[config.mk]
export PLATFORM = ihp-sg13g2
export DESIGN_NAME = twos_decoder
export DESIGN_NICKNAME = d
export VERILOG_FILES = /design/src/rtl/twos_decoder_pkg.sv /design/src/rtl/twos_serial_cell.sv /design/src/rtl/twos_decoder.sv
export SDC_FILE = /design/constraint.sdc
export NUM_CORES = 1
export LEC_CHECK = 0
export BUFFER_PORTS_ARGS = -buffer_cell sg13g2_buf_1
export CORE_MARGIN = 22
export CORE_UTILIZATION = 55
export DETAILED_ROUTE_END_ITERATION = 8
export PLACE_DENSITY = 0.8
export SYNTH_ARGS = -nofsm -noshare
export SYNTH_HDL_FRONTEND = slang
export SYNTH_SLANG_ARGS = --single-unit
[constraint.sdc]
create_clock -name clk -period 0.9 [get_ports clk]
set_clock_uncertainty 0.1 [all_clocks]
set_input_delay 0.135 -clock clk [delete_from_list [all_inputs] [get_ports clk]]
set_output_delay 0.135 -clock clk [all_outputs]
set_load 0.01 [all_outputs]
[src/rtl/twos_decoder_pkg.sv]
// Shared definitions for the two's-complement to sign-magnitude decoder.
// The default width is shared with the negation and adder blocks of the datapath.
package twos_decoder_pkg;

    localparam int DEFAULT_WIDTH = 8;

    typedef enum logic [1:0] {
        IDLE  = 2'd0,
        SHIFT = 2'd1,
        DONE  = 2'd2
    } state_t;

endpackage

[src/rtl/twos_serial_cell.sv]
// One bit of the copy-until-first-one-then-invert conversion, LSB first.
// Bits of a positive operand pass straight through.
module twos_serial_cell (
    input  logic b,
    input  logic sign,
    input  logic seen_one,
    output logic out_bit,
    output logic seen_one_next
);

    // A negative operand copies bits up to and including the first one, then inverts the rest.
    assign out_bit       = sign ? (seen_one ? ~b : b) : b;
    assign seen_one_next = seen_one | b;

endmodule

[src/rtl/twos_decoder.sv]
// Bit-serial two's-complement to sign-magnitude decoder with an en/ready handshake.
// A conversion takes WIDTH shift cycles followed by a single-cycle ready pulse.
module twos_decoder
    import twos_decoder_pkg::*;
#(
    parameter int WIDTH = DEFAULT_WIDTH,
    parameter int CNT_W = $clog2(WIDTH)
) (
    input  logic             clk,
    input  logic             reset,
    input  logic             en,
    input  logic [WIDTH-1:0] A,
    output logic [WIDTH-1:0] Output,
    output logic             sign,
    output logic             is_min,
    output logic             busy,
    output logic             ready
);

    state_t           r_state;
    state_t           w_nextState;
    logic [WIDTH-1:0] r_shreg;
    logic [WIDTH-1:0] r_out;
    logic             r_sign;
    logic             r_isMin;
    logic             r_seenOne;
    logic [CNT_W-1:0] r_cnt;

    logic             w_capture;
    logic             w_lastBit;
    logic             w_outBit;
    logic             w_seenOneNext;

    twos_serial_cell u_cell (
        .b             (r_shreg[0]),
        .sign          (r_sign),
        .seen_one      (r_seenOne),
        .out_bit       (w_outBit),
        .seen_one_next (w_seenOneNext)
    );

    assign w_lastBit = (r_cnt == CNT_W'(WIDTH - 1));

    always_ff @(posedge clk) begin
        if (reset) begin
            r_state <= IDLE;
        end else begin
            r_state <= w_nextState;
        end
    end

    // DONE accepts a new request directly so conversions can run back to back.
    always_comb begin
        w_nextState = r_state;
        unique case (r_state)
            IDLE:    w_nextState = en ? SHIFT : IDLE;
            SHIFT:   w_nextState = w_lastBit ? DONE : SHIFT;
            DONE:    w_nextState = en ? SHIFT : IDLE;
            default: w_nextState = IDLE;
        endcase
    end

    always_comb begin
        busy      = (r_state == SHIFT);
        ready     = (r_state == DONE);
        w_capture = en && ((r_state == IDLE) || (r_state == DONE));
    end

    // Result bits enter from the MSB side, so after WIDTH shifts the first bit sits at bit 0.
    always_ff @(posedge clk) begin
        if (reset) begin
            r_shreg   <= '0;
            r_out     <= '0;
            r_sign    <= 1'b0;
            r_isMin   <= 1'b0;
            r_seenOne <= 1'b0;
            r_cnt     <= '0;
        end else if (w_capture) begin
            r_shreg   <= A;
            r_sign    <= A[WIDTH-1];
            r_isMin   <= A[WIDTH-1] & ~(|A[WIDTH-2:0]);
            r_seenOne <= 1'b0;
            r_cnt     <= '0;
        end else if (r_state == SHIFT) begin
            r_out     <= {w_outBit, r_out[WIDTH-1:1]};
            r_shreg   <= {1'b0, r_shreg[WIDTH-1:1]};
            r_seenOne <= w_seenOneNext;
            r_cnt     <= r_cnt + 1'b1;
        end
    end

    assign Output = r_out;
    assign sign   = r_sign;
    assign is_min = r_isMin;

endmodule

# Yosys cells after proc, flatten, opt, wreduce, memory -nomap -nowiden
# Index checks and enable logic that the tools add are counted.
word_totals:
  inputBits: 11
  reg_bits: 24
  out_inout_bits: 12
  wordCells: 31
classes:
  reduce_logical: 8
  n_bitwise: 5
  addsub: 1
  eq_ne: 3
  n_mux: 7
ops:
  columns: ["operator", "n"]
  rows:
  - ["8-bit two-way mux", 2]
  - ["7-bit OR reduction", 1]
  - ["2-bit one-hot mux with 2 select lines", 1]
  - ["2-bit OR reduction", 2]
  - ["3-bit by 1-bit adder with 3-bit output (second input constant)", 1]
  - ["3-bit == test (second input constant)", 1]
  - ["1-bit two-way mux", 3]
  - ["1-bit inverter", 3]
  - ["2-bit by 1-bit == test with 1-bit output (second input constant)", 1]
  - ["2-bit == test (second input constant)", 1]
  - ["2-bit logical NOT", 1]
  - ["2-bit two-way mux", 1]
  - ["2-bit AND reduction", 1]
  - ["2-bit nonzero test", 1]
  - ["1-bit bitwise AND", 1]
  - ["1-bit logical AND", 1]
  - ["1-bit logical OR", 1]
  - ["1-bit OR", 1]

# Depth between registers and ports, before layout
# Gate-level depths: netlist (run 1).
depth:
  word_depth: 5
  mapped_depth: 5
  ltp_nobuf: 4

# Modules after synthesis
# From an unflattened synthesis (run 1), not the netlist that was laid out.
unflattened:
  cells_unflattened: 122
  hier_area_um2: 2084.7
by_module_without_submodules:
  columns: ["mod", "seq_area_each_um2", "instances", "area_per_inst_um2", "cells_each"]
  rows:
  - ["twos_decoder", 1175.7, 1, 2050.3, 119]
  - ["twos_serial_cell", 0.0, 1, 34.5, 3]

# Worst setup path after synthesis (run 1)
# No wires, ideal clock.
synth_timing:
  path_type: "flip-flop to flip-flop"
  from: "register r_state[1]"
  to: "register r_shreg[0]"
  n_path_buf: 1
  arrival_time_ps: 630
  slack_ps: 48
  setup_ps: 122
  path_stages_with_launch: 6
  path_cell_list: "dfrbpq_1 > nand2b_2 > inv_4 > buf_16 > mux2_1 > a21oi_2"
synth_between:
  elab_chain_len: 4
synth_rtl:
  columns: ["item", "line", "source"]
  rows:
  - ["start, declared", "twos_decoder.sv:20", "state_t r_state;"]
  - ["start signal, assigned", "twos_decoder.sv:48", "r_state <= w_nextState;"]
  - ["2-bit == test / 2-bit logical NOT (equally long branches)", "twos_decoder.sv:66", "w_capture = en && ((r_state == IDLE) || (r_state == DONE));"]
  - ["1-bit logical OR", "twos_decoder.sv:66", null]
  - ["1-bit logical AND", "twos_decoder.sv:66", null]
  - ["8-bit two-way mux / 2-bit nonzero test (equally long branches)", null, null]
  - ["end signal, assigned", "twos_decoder.sv:86", "r_shreg <= {1'b0, r_shreg[WIDTH-1:1]};"]
  - ["end, declared", "twos_decoder.sv:22", "logic [WIDTH-1:0] r_shreg;"]
# Parallel ways exist; a longest one is shown, timed or not.
# A chain may end at the register's enable or synchronous reset.

# Worst setup path in the final report (run 1)
layout_timing:
  from: "register r_state[1]"
  to: "output port busy"
layout_between:
  elab_chain_len: 1
layout_rtl:
  columns: ["item", "line", "source"]
  rows:
  - ["2-bit by 1-bit == test with 1-bit output", "twos_decoder.sv:64", "busy = (r_state == SHIFT);"]
  - ["end, declared", "twos_decoder.sv:16", "output logic busy,"]
# No other way between the ends.

==> metrics.log, run 1 <==
[metrics] wire length of the first global-routing pass: 5932 um
[metrics] Worst Tran Pin Value: ~0.16 ns
[metrics] Post-DRT Antenna Nets: 0
[metrics] final routed wirelength across all metal layers: 3703 um
[metrics] DRC violation total after the first TritonRoute iteration: between 60 and 70
[metrics] number of iterations in the first detailed-routing pass: 4
[metrics] placed inst area: 2495 um2
[metrics] largest net degree at the start of global routing: 9
[metrics] Filler cells: 181
[metrics] Die Y: roughly 110 um
[metrics] startpoint type of the worst setup path: register
[metrics] Tightest Hold Check Type: in -> reg
[metrics] total global routing overflow: 0
[metrics] register bit total from synthesis: 24
[metrics] H-tree depth: 2
[metrics] number of buffers and inverters on the critical path: 3
[metrics] warning count from the yosys run: 1
[metrics] vias after detailed routing: 927
[metrics] power density of the placed cells: just under 800 nW/um2
[metrics] commonest non-fill, non-tap cells in the layout: 29 x sg13g2_buf_1, 24 x sg13g2_dfrbpq_1, 24 x sg13g2_tiehi, 14 x sg13g2_nand2_1, 11 x sg13g2_a21oi_1
[metrics] Net count, final: about 190
[metrics] static leakage: about 84 nW
[metrics] Max-Slew Margin vs Limit: 93.68%
[metrics] share of final-layout standard cells stronger than drive strength 1: approximately 17%
[metrics] ordered cell list for the critical path: nand2b_2 > inv_4 > buf_16 > buf_8
[metrics] critical path endpoint category: output port
[metrics] area of the multi-input gates: 820.1 um2
[metrics] period utilisation layout: 104.0%
[metrics] final routed DRC violation total: 0
[metrics] Final Instance Area: 2667 um2
[metrics] number of different library cells in the post-synthesis netlist: 25
[metrics] TritonCTS clock tree: done
[metrics] area of the mapped netlist: 2168 um2
[metrics] final setup fails: 7
[metrics] setup repair after global routing missed its margin: true
[metrics] CTS Buf Count: 5
[metrics] pins over their fanout limit: 0
[metrics] via count of the first global-routing pass: 970
[metrics] worst-path fanout max: 3
[metrics] final total power: 2.059 mW
[metrics] root buf cell: sg13g2_buf_2
[metrics] starting density of the core: between 50% and 60%
[metrics] IR Drop Worst-Case VDD: 5.599 mV
[metrics] average cell area after synthesis: 18.37 um2
[metrics] Max-Cap Viols: 0
[metrics] delay of the slowest cell on the worst path: 0.19 ns
[metrics] Final Worst Setup Slack: -0.03630 ns
[metrics] sum of net half-perimeters after detailed placement: a little under 3000 um
[metrics] horizontal extent of the die: 106.8 um
[metrics] sequential cell area fraction in the yosys report: 54.23%
[metrics] area of the die: 11400 um2
[metrics] mean routed wirelength per cell: 20.80 um
[metrics] result of the run: complete, but fails checks
[metrics] core area: 3774 um2
[metrics] Hold-fix buffers, CTS: 0
[metrics] row count: 16
[metrics] most common cell after layout, fill and taps aside: sg13g2_buf_1
[metrics] Worst path slowest cell: sg13g2_dfrbpq_1
[metrics] footprint of the flip-flops and latches: 1176 um2
[metrics] total global routing track utilization: 4.955%
[metrics] Antenna diodes: 0
[metrics] leading cell types by total area after synthesis: sg13g2_dfrbpq_1 54%, sg13g2_nand2_1 6.4%, sg13g2_mux2_1 5.9%
[metrics] crit path DAT: 0.70 ns
[metrics] Via density: 5.208
[metrics] initial antenna violation count: 0
[metrics] area overhead of the layout relative to synthesis: 23.01%
[metrics] count of final max-slew check failures: 0
[metrics] Skew-Pair Late Insertion Delay: 0.20 ns
[metrics] data required time of the worst path: 0.66 ns
[metrics] highest attainable clock frequency: 1068 MHz
[metrics] Synth area leader: sg13g2_dfrbpq_1
[metrics] TAP cells: 0
[metrics] failing checks: negative setup slack
[metrics] Clock Pin Slew Worst Setup and Hold Paths: 0.07 ns
[metrics] input/output buffers: 22
[metrics] number of top-level pins: 23
[metrics] Tmin final: 0.9363 ns
[metrics] area share of the largest cell type after synthesis: 54.23%
[metrics] largest buffer count on any clock path: 2
[metrics] WS Path Type: reg -> out
[metrics] crit-path leading delay family: flip-flops
[metrics] Num Clock Sinks: 24
[metrics] Final GP Congestion: 0.4730
[metrics] Post-Synthesis Cells: ~120
[metrics] endpoints failing hold: 0
cell usage after synthesis:
library cell and number:
sg13g2_nor4_1 1, sg13g2_xor2_1 1, sg13g2_buf_16 1, sg13g2_a21oi_1 13, sg13g2_inv_1 9, sg13g2_inv_4 1, sg13g2_buf_4 1, sg13g2_buf_1 1
sg13g2_nand2b_1 1, sg13g2_buf_8 3, sg13g2_nor2b_1 2, sg13g2_a21oi_2 7, sg13g2_dfrbpq_1 24, sg13g2_tiehi 1, sg13g2_nor2_1 6, sg13g2_nor3_1 1
sg13g2_nand2_1 19, sg13g2_or3_1 1, sg13g2_o21ai_1 10, sg13g2_nand3_1 3, sg13g2_mux2_1 7, sg13g2_xnor2_1 2, sg13g2_nand4_1 1, sg13g2_nand2b_2 1
sg13g2_nand3b_1 1
power breakdown:
part | total [mW] | switching (mW) | internal, mW
logic | 0.234 | 0.123 | 0.112
registers | 1.50 | 0.0151 | 1.49
clock network | 0.323 | 0.212 | 0.111
total | 2.06 | 0.350 | 1.71
registers in the layout, summed over array words and instances (netlist names):
name and count:
Output 8, r_shreg 8, r_cnt 3, r_state 2, is_min 1, r_seenOne 1, sign 1
worst min-delay path, cell delays in order:
cell and delay, ns:
sg13g2_buf_1 0.06, sg13g2_nand4_1 0.04, sg13g2_o21ai_1 0.05
metrics by stage:
stage	setup WS [ns]	TNS, ns	hold WS (ns)	instances	util (%)
floorplan	0.04767	0	0.09372	141	-
global placement	0.03908	0	0.1719	171	66.11
detailed placement	-0.01346	-0.03496	0.1817	171	66.11
CTS	-0.04031	-0.09550	0.01255	178	69.47
global route	-0.08535	-0.8798	0.005177	178	70.67
finish	-0.03630	-0.07554	0.01817	178	70.67
cell type report:
class                      count  share of cell area, %
multi-input combinational     77                  30.75
sequential                    24                  44.08
tie                           24                  6.531
clock buffer                   5                  1.701
inverter                      10                  2.245
timing repair buffer          38                  14.69
repair_timing:
action                     CTS  global route
pin swaps                    0             0
cloned                       0             0
setup endpoints to repair   12            24
setup buffers                2             0
resized for setup            9            10
routing by layer:
layer	vias up	part of all wire (%)	GRT usage (%)	wire length [um]
Metal5	-	0	0	0
Metal4	0	2.3	0	87
Metal3	18	36	6.691	1345
Metal2	400	61	14.18	2270
Metal1	509	-	-	-
cells by family (layout without fill, tap and decap cells):
family	Yosys count	count (layout)	share of synthesized area, %
xor gates and xnor gates	3	3	2.008
AOI/OAI and AO/OA	30	30	14.31
and+or+nand+nor	37	37	14.14
other	1	24	0.3347
buffers and inverters	16	53	9.121
DFF	24	24	54.23
muxes	7	7	5.858
path summary, 6_finish.rpt:
path / slack (ns) / cells after the start / start / to
max reg2reg: -0.01 / 5 / r_state[1] / r_shreg[6]
min: 0.02 / 3 / A[7] / is_min
min reg2reg: 0.20 / 2 / r_seenOne / r_seenOne
max: -0.04 / 4 / r_state[1] / busy
No activity file was read; power rests on OpenSTA's default activity.
==> inputs of run 2 (changes only) <==
--- a/config.mk
+++ b/config.mk
@@ -5,10 +5,12 @@
 export SDC_FILE = /design/constraint.sdc
 export NUM_CORES = 1
 export LEC_CHECK = 0
+export ABC_CLOCK_PERIOD_IN_PS = 900
 export BUFFER_PORTS_ARGS = -buffer_cell sg13g2_buf_1
 export CORE_MARGIN = 22
 export CORE_UTILIZATION = 55
 export DETAILED_ROUTE_END_ITERATION = 8
+export HOLD_SLACK_MARGIN = 0.15
 export PLACE_DENSITY = 0.8
 export SYNTH_ARGS = -nofsm -noshare
 export SYNTH_HDL_FRONTEND = slang
==> run 2 against run 1 <==
Compared with the run above: the flow still finishes with violations (negative setup slack); utilization rose by 3.2 points; hold slack improved by 0.062 ns; sequential power about the same; critical path type is now in -> reg; largest power group unchanged.
==> metrics.log, run 2 (synthesis gave the netlist of run 1 again) <==
[metrics] result of the run: complete, but fails checks
[metrics] failing checks: negative setup slack
[metrics] Net Switching: between 0.3 and 0.4 mW
[metrics] total global routing overflow: 0
[metrics] starting density of the core: 57.45%
[metrics] WS Path Type: in -> reg
[metrics] Max Used Layer: Metal4
[metrics] Hold-fix buffers, CTS: 9
[metrics] length of routed Metal4 wiring: around 150 um
[metrics] Crit Reg-Reg Startpoint: r_state[1]
[metrics] final routed DRC violation total: 0
[metrics] relative contribution of the clock network to total power: 15.6%
[metrics] power density of the placed cells: 749.5 nW/um2
[metrics] Flop pwr share: 71.9%
[metrics] detailed-routed wire length on Metal3: 1469 um
[metrics] Tmin final: roughly 0.97 ns
[metrics] share of final-layout standard cells stronger than drive strength 1: 19.57%
[metrics] core area: 3774 um2
[metrics] worst-path fanout max: 2
[metrics] most common cell after layout, fill and taps aside: sg13g2_buf_1
[metrics] final core utilization: 73.85%
[metrics] pins over their fanout limit: 0
[metrics] Antenna diodes: 0
[metrics] Post-DRT Antenna Nets: 0
[metrics] root buf cell: sg13g2_buf_2
[metrics] Num Clock Sinks: 24
[metrics] final total power: 2.089 mW
[metrics] IR Drop Worst-Case VDD: 4.118 mV
[metrics] worst hold start: A[2]
[metrics] setup repair after global routing missed its margin: true
[metrics] Skew-Pair Late Insertion Delay: 0.20 ns
[metrics] Final Worst Setup Slack: -0.06786 ns
[metrics] input/output buffers: 22
[metrics] routed length on Metal2: 2693 um
[metrics] count of final max-slew check failures: 0
[metrics] sum of net half-perimeters after detailed placement: 2895 um
[metrics] first element of the critical path: A[6]
[metrics] crit path DAT: 0.94 ns
[metrics] TritonCTS clock tree: done
[metrics] cell internal pwr: 1.724 mW
[metrics] H-tree depth: 2
[metrics] Final GP Congestion: 0.4730
[metrics] highest attainable clock frequency: 1033 MHz
[metrics] commonest non-fill, non-tap cells in the layout: 28 x sg13g2_buf_1, 24 x sg13g2_tiehi, 23 x sg13g2_dfrbpq_1, 14 x sg13g2_nand2_1, 11 x sg13g2_a21oi_1
[metrics] endpoints failing hold: 0
[metrics] static leakage: roughly 80 nW
[metrics] critical path endpoint category: register
[metrics] final setup fails: 17
[metrics] largest net degree at the start of global routing: 9
[metrics] number of iterations in the first detailed-routing pass: 4
[metrics] startpoint type of the worst setup path: input port
[metrics] Worst Tran Pin Value: between 0.15 and 0.2 ns
[metrics] period utilisation layout: 107.5%
[metrics] Max-Cap Viols: 0
[metrics] Filler cells: 166
[metrics] total global routing track utilization: 5.682%
[metrics] Via density: approximately 5.4
[metrics] switching part of the total power: 17.47%
[metrics] Tightest Hold Check Type: in -> reg
[metrics] area of the die: 11400 um2
[metrics] CTS Buf Count: 5
[metrics] Die Y: 106.8 um
[metrics] mean routed wirelength per cell: 23.45 um
[metrics] combinational group share of total power: 12.5%
[metrics] vias after detailed routing: 1002
[metrics] row count: 16
[metrics] largest buffer count on any clock path: 2
[metrics] initial antenna violation count: 0
[metrics] data required time of the worst path: 0.87 ns
[metrics] area overhead of the layout relative to synthesis: 28.54%
[metrics] TAP cells: 0
[metrics] Max-Slew Margin vs Limit: 93.24%
[metrics] via count of the first global-routing pass: 1017
[metrics] wire length of the first global-routing pass: 6717 um
[metrics] number of top-level pins: 23
[metrics] Clock Pin Slew Worst Setup and Hold Paths: 0.07 ns
[metrics] final routed wirelength across all metal layers: 4314 um
[metrics] horizontal extent of the die: roughly 110 um
[metrics] Net count, final: roughly 200
[metrics] pre-CTS setup slack: -0.01346 ns
[metrics] DRC violation total after the first TritonRoute iteration: 86
-- run 2: repair_timing --
action / 4_1_cts / 5_1_grt
pin swaps: 0 / 3
cloned: 0 / 0
endpoints found under the hold margin: 13 / 5
endpoints found under the setup margin: 12 / 25
resized for setup: 9 / 14
setup buffers: 2 / 0
-- run 2: critical path, cell delays in order --
cell,delay [ns]
sg13g2_dlygate4sd3_1,0.36
sg13g2_buf_1,0.09
sg13g2_nor2_2,0.06
sg13g2_nand4_1,0.15
sg13g2_o21ai_1,0.14
-- run 2: routing by layer --
layer | vias up | track usage (%)
Metal3 | 31 | 7.017
Metal5 | - | 0
Metal4 | 0 | 0
Metal2 | 450 | 17.15
Metal1 | 521 | -
-- run 2: stage by stage --
step | setup TNS (ns) | area, um2 | hold WS [ns] | std cells
2_1_floorplan | 0 | 2335 | 0.09372 | 141
3_3_place_gp | 0 | 2495 | 0.1719 | 171
3_5_place_dp | -0.03496 | 2495 | 0.1817 | 171
4_1_cts | -0.1170 | 2769 | 0.05969 | 187
5_1_grt | -1.032 | 2787 | 0.06994 | 184
6_report | -0.3930 | 2787 | 0.07967 | 184
-- run 2: power groups by stage --
stage               Clock (mW)  Sequential [mW]  Combinational [mW]
global placement             0             1.53               0.192
finish                   0.326             1.50               0.261
floorplan                    0             1.53               0.161
global route             0.374             1.50               0.283
CTS                      0.335             1.50               0.247
detailed placement           0             1.53               0.198
-- run 2: cell type report --
| class | instances | area, um2 | share of cell area (%) |
|---|---|---|---|
| Tie cell | 24 | 174.2 | 6.250 |
| Timing Repair Buffer | 44 | 489.9 | 17.58 |
| Inverter | 10 | 61.69 | 2.214 |
| Clock buffer | 5 | 45.36 | 1.628 |
| Sequential cell | 24 | 1178 | 42.25 |
| Multi-Input combinational cell | 77 | 838.3 | 30.08 |
-- run 2: path summary, 6_finish.rpt --
path / cells past startpoint / slack [ns] / to
setup / recovery: 5 / -0.07 / is_min
hold / removal: 3 / 0.08 / r_shreg[2]
setup reg to reg: 5 / -0.05 / r_shreg[3]
hold reg to reg: 2 / 0.20 / r_seenOne
==> inputs of run 3 (changes only) <==
--- a/config.mk
+++ b/config.mk
@@ -8,10 +8,9 @@
 export ABC_CLOCK_PERIOD_IN_PS = 900
 export BUFFER_PORTS_ARGS = -buffer_cell sg13g2_buf_1
 export CORE_MARGIN = 22
-export CORE_UTILIZATION = 55
+export CORE_UTILIZATION = 24
 export DETAILED_ROUTE_END_ITERATION = 8
 export HOLD_SLACK_MARGIN = 0.15
-export PLACE_DENSITY = 0.8
 export SYNTH_ARGS = -nofsm -noshare
 export SYNTH_HDL_FRONTEND = slang
 export SYNTH_SLANG_ARGS = --single-unit
==> run 3 against run 2 <==
Compared with the run above: the run still ends with negative setup slack unresolved; register-to-register slack improved by 0.02 ns; largest cell class unchanged; routed wire length down 12%; setup slack better by 0.029 ns; clock power is 33% higher; highest routed layer unchanged; global-route usage shrank 2.7 points; hold slack worse by 0.0058 ns.
==> metrics.log, run 3 (synthesis gave the netlist of run 1 again) <==
[metrics] largest buffer count on any clock path: 2
[metrics] Flop pwr share: 68.3%
[metrics] Net count, final: 203
[metrics] Skew-Pair Late Insertion Delay: 0.19 ns
[metrics] initial antenna violation count: 0
[metrics] Die Y: 139.1 um
[metrics] count of final max-slew check failures: 0
[metrics] final routed wirelength across all metal layers: 3798 um
[metrics] Final GP Congestion: 0.4783
[metrics] root buf cell: sg13g2_buf_4
[metrics] worst hold-check slack: approximately 0.074 ns
[metrics] power density of the placed cells: 763.6 nW/um2
[metrics] input/output buffers: 22
[metrics] data required time of the worst path: 0.86 ns
[metrics] Net Switching: between 0.3 and 0.4 mW
[metrics] Max-Cap Viols: 0
[metrics] Tmin final: about 0.94 ns
[metrics] crit path DAT: 0.90 ns
[metrics] row count: 24
[metrics] result of the run: complete, but fails checks
[metrics] highest attainable clock frequency: 1065 MHz
[metrics] relative contribution of the clock network to total power: 19.5%
[metrics] IR Drop Worst-Case VDD: 3.384 mV
[metrics] final total power: 2.214 mW
[metrics] total global routing overflow: 0
[metrics] Final Worst Setup Slack: -0.03934 ns
[metrics] Tightest Hold Check Type: in -> reg
[metrics] static leakage: roughly 370 nW
[metrics] failing checks: negative setup slack
[metrics] worst hold start: A[4]
[metrics] pre-CTS setup slack: -0.01145 ns
[metrics] mean routed wirelength per cell: 19.99 um
[metrics] Via density: ~4.8
[metrics] setup repair after global routing missed its margin: true
[metrics] most common cell after layout, fill and taps aside: sg13g2_buf_1
[metrics] combinational group share of total power: 12.2%
[metrics] TritonCTS clock tree: done
[metrics] largest net degree at the start of global routing: 9
[metrics] CTS Buf Count: 5
[metrics] DRC violation total after the first TritonRoute iteration: 35
[metrics] TAP cells: 0
[metrics] Hold-fix buffers, CTS: 9
[metrics] critical register-to-register path endpoint: r_shreg[6]
[metrics] R2R depth: 5
[metrics] wire length of the first global-routing pass: 6098 um
[metrics] final setup fails: 4
[metrics] area of the die: 19330 um2
[metrics] core area: 8578 um2
[metrics] number of top-level pins: 23
[metrics] horizontal extent of the die: roughly 140 um
[metrics] post-route non-filler standard cell count: 190
[metrics] number of iterations in the first detailed-routing pass: 4
[metrics] DP Cell Count: 171
[metrics] Final Instance Area: 2899 um2
[metrics] reg-to-reg slack, setup: -0.03 ns
[metrics] share of final-layout standard cells stronger than drive strength 1: 20.00%
[metrics] Post-DRT Antenna Nets: 0
[metrics] Worst Tran Pin Value: 0.1780 ns
[metrics] sum of net half-perimeters after detailed placement: 2921 um
[metrics] hold-critical path depth: 3
[metrics] vias after detailed routing: 907
[metrics] final routed DRC violation total: 0
[metrics] total global routing track utilization: 2.945%
[metrics] cell internal pwr: 1.848 mW
[metrics] endpoint of the worst hold-timing path: r_shreg[4]
[metrics] starting density of the core: 25.27%
[metrics] Num Clock Sinks: 24
[metrics] Crit Reg-Reg Startpoint: r_state[1]
[metrics] area overhead of the layout relative to synthesis: 33.72%
[metrics] Antenna diodes: 0
[metrics] via count of the first global-routing pass: just under 1k
[metrics] startpoint type of the worst setup path: input port
[metrics] endpoints failing hold: 0
[metrics] period utilisation layout: 104.4%
[metrics] worst-path fanout max: 2
[metrics] placed inst area: around 2500 um2
[metrics] H-tree depth: 2
[metrics] commonest non-fill, non-tap cells in the layout: 28 x sg13g2_buf_1, 24 x sg13g2_tiehi, 22 x sg13g2_dfrbpq_1, 15 x sg13g2_nand2_1, 11 x sg13g2_a21oi_1
[metrics] Max-Slew Margin vs Limit: 92.90%
[metrics] critical path endpoint category: register
[metrics] Clock Pin Slew Worst Setup and Hold Paths: approximately 0.040 ns
[metrics] pins over their fanout limit: 0
[metrics] switching part of the total power: 16.51%
[metrics] WS Path Type: in -> reg
-- run 3: worst max path at each step --
stage	start	cells after the start	end
floorplan	r_state[1]	5	r_shreg[0]
global placement	r_state[1]	5	Output[6]
detailed placement	r_state[1]	5	Output[6]
CTS	r_state[1]	4	busy
global route	r_state[1]	4	busy
finish	A[2]	5	is_min
-- run 3: metal layers --
metal	wire length [um]	GRT usage (%)
Metal2	2258	8.154
Metal3	1488	4.133
Metal4	51	0
Metal5	0	0
-- run 3: per-stage QoR --
step	TNS [ns]	util, %
global route	-0.7842	33.80
finish	-0.1198	33.80
CTS	-0.1238	32.57
detailed placement	-0.01948	29.15
floorplan	0	-
global placement	0	29.15
-- run 3: cell type report --
type / instances / area, um2
Clock buffer: 5 / 72.58
Fill cell: 578 / 5679
Inverter: 10 / 59.88
Multi-Input combinational cell: 77 / 825.6
Sequential cell: 24 / 1179
Tie cell: 24 / 174.2
Timing Repair Buffer: 50 / 587.9
-- run 3: power groups by stage --
| stage | sequential, mW | combinational, mW | clock (mW) |
|---|---|---|---|
| final | 1.51 | 0.271 | 0.432 |
| after global routing | 1.51 | 0.298 | 0.498 |
| after global placement | 1.53 | 0.196 | 0 |
| after CTS | 1.51 | 0.242 | 0.455 |
| after detailed placement | 1.53 | 0.196 | 0 |
| after floorplan | 1.53 | 0.161 | 0 |
-- run 3: critical path, cell delays in order --
cell and delay, ns:
sg13g2_buf_1 0.05, sg13g2_dlygate4sd3_1 0.38, sg13g2_nor4_1 0.11, sg13g2_nand4_1 0.12, sg13g2_o21ai_1 0.11
-- run 3: repair_timing --
action,CTS,global route
pin swaps,0,5
endpoints found under the hold margin,12,3
resized for setup,8,16
setup endpoints to repair,10,22
setup buffers,4,1
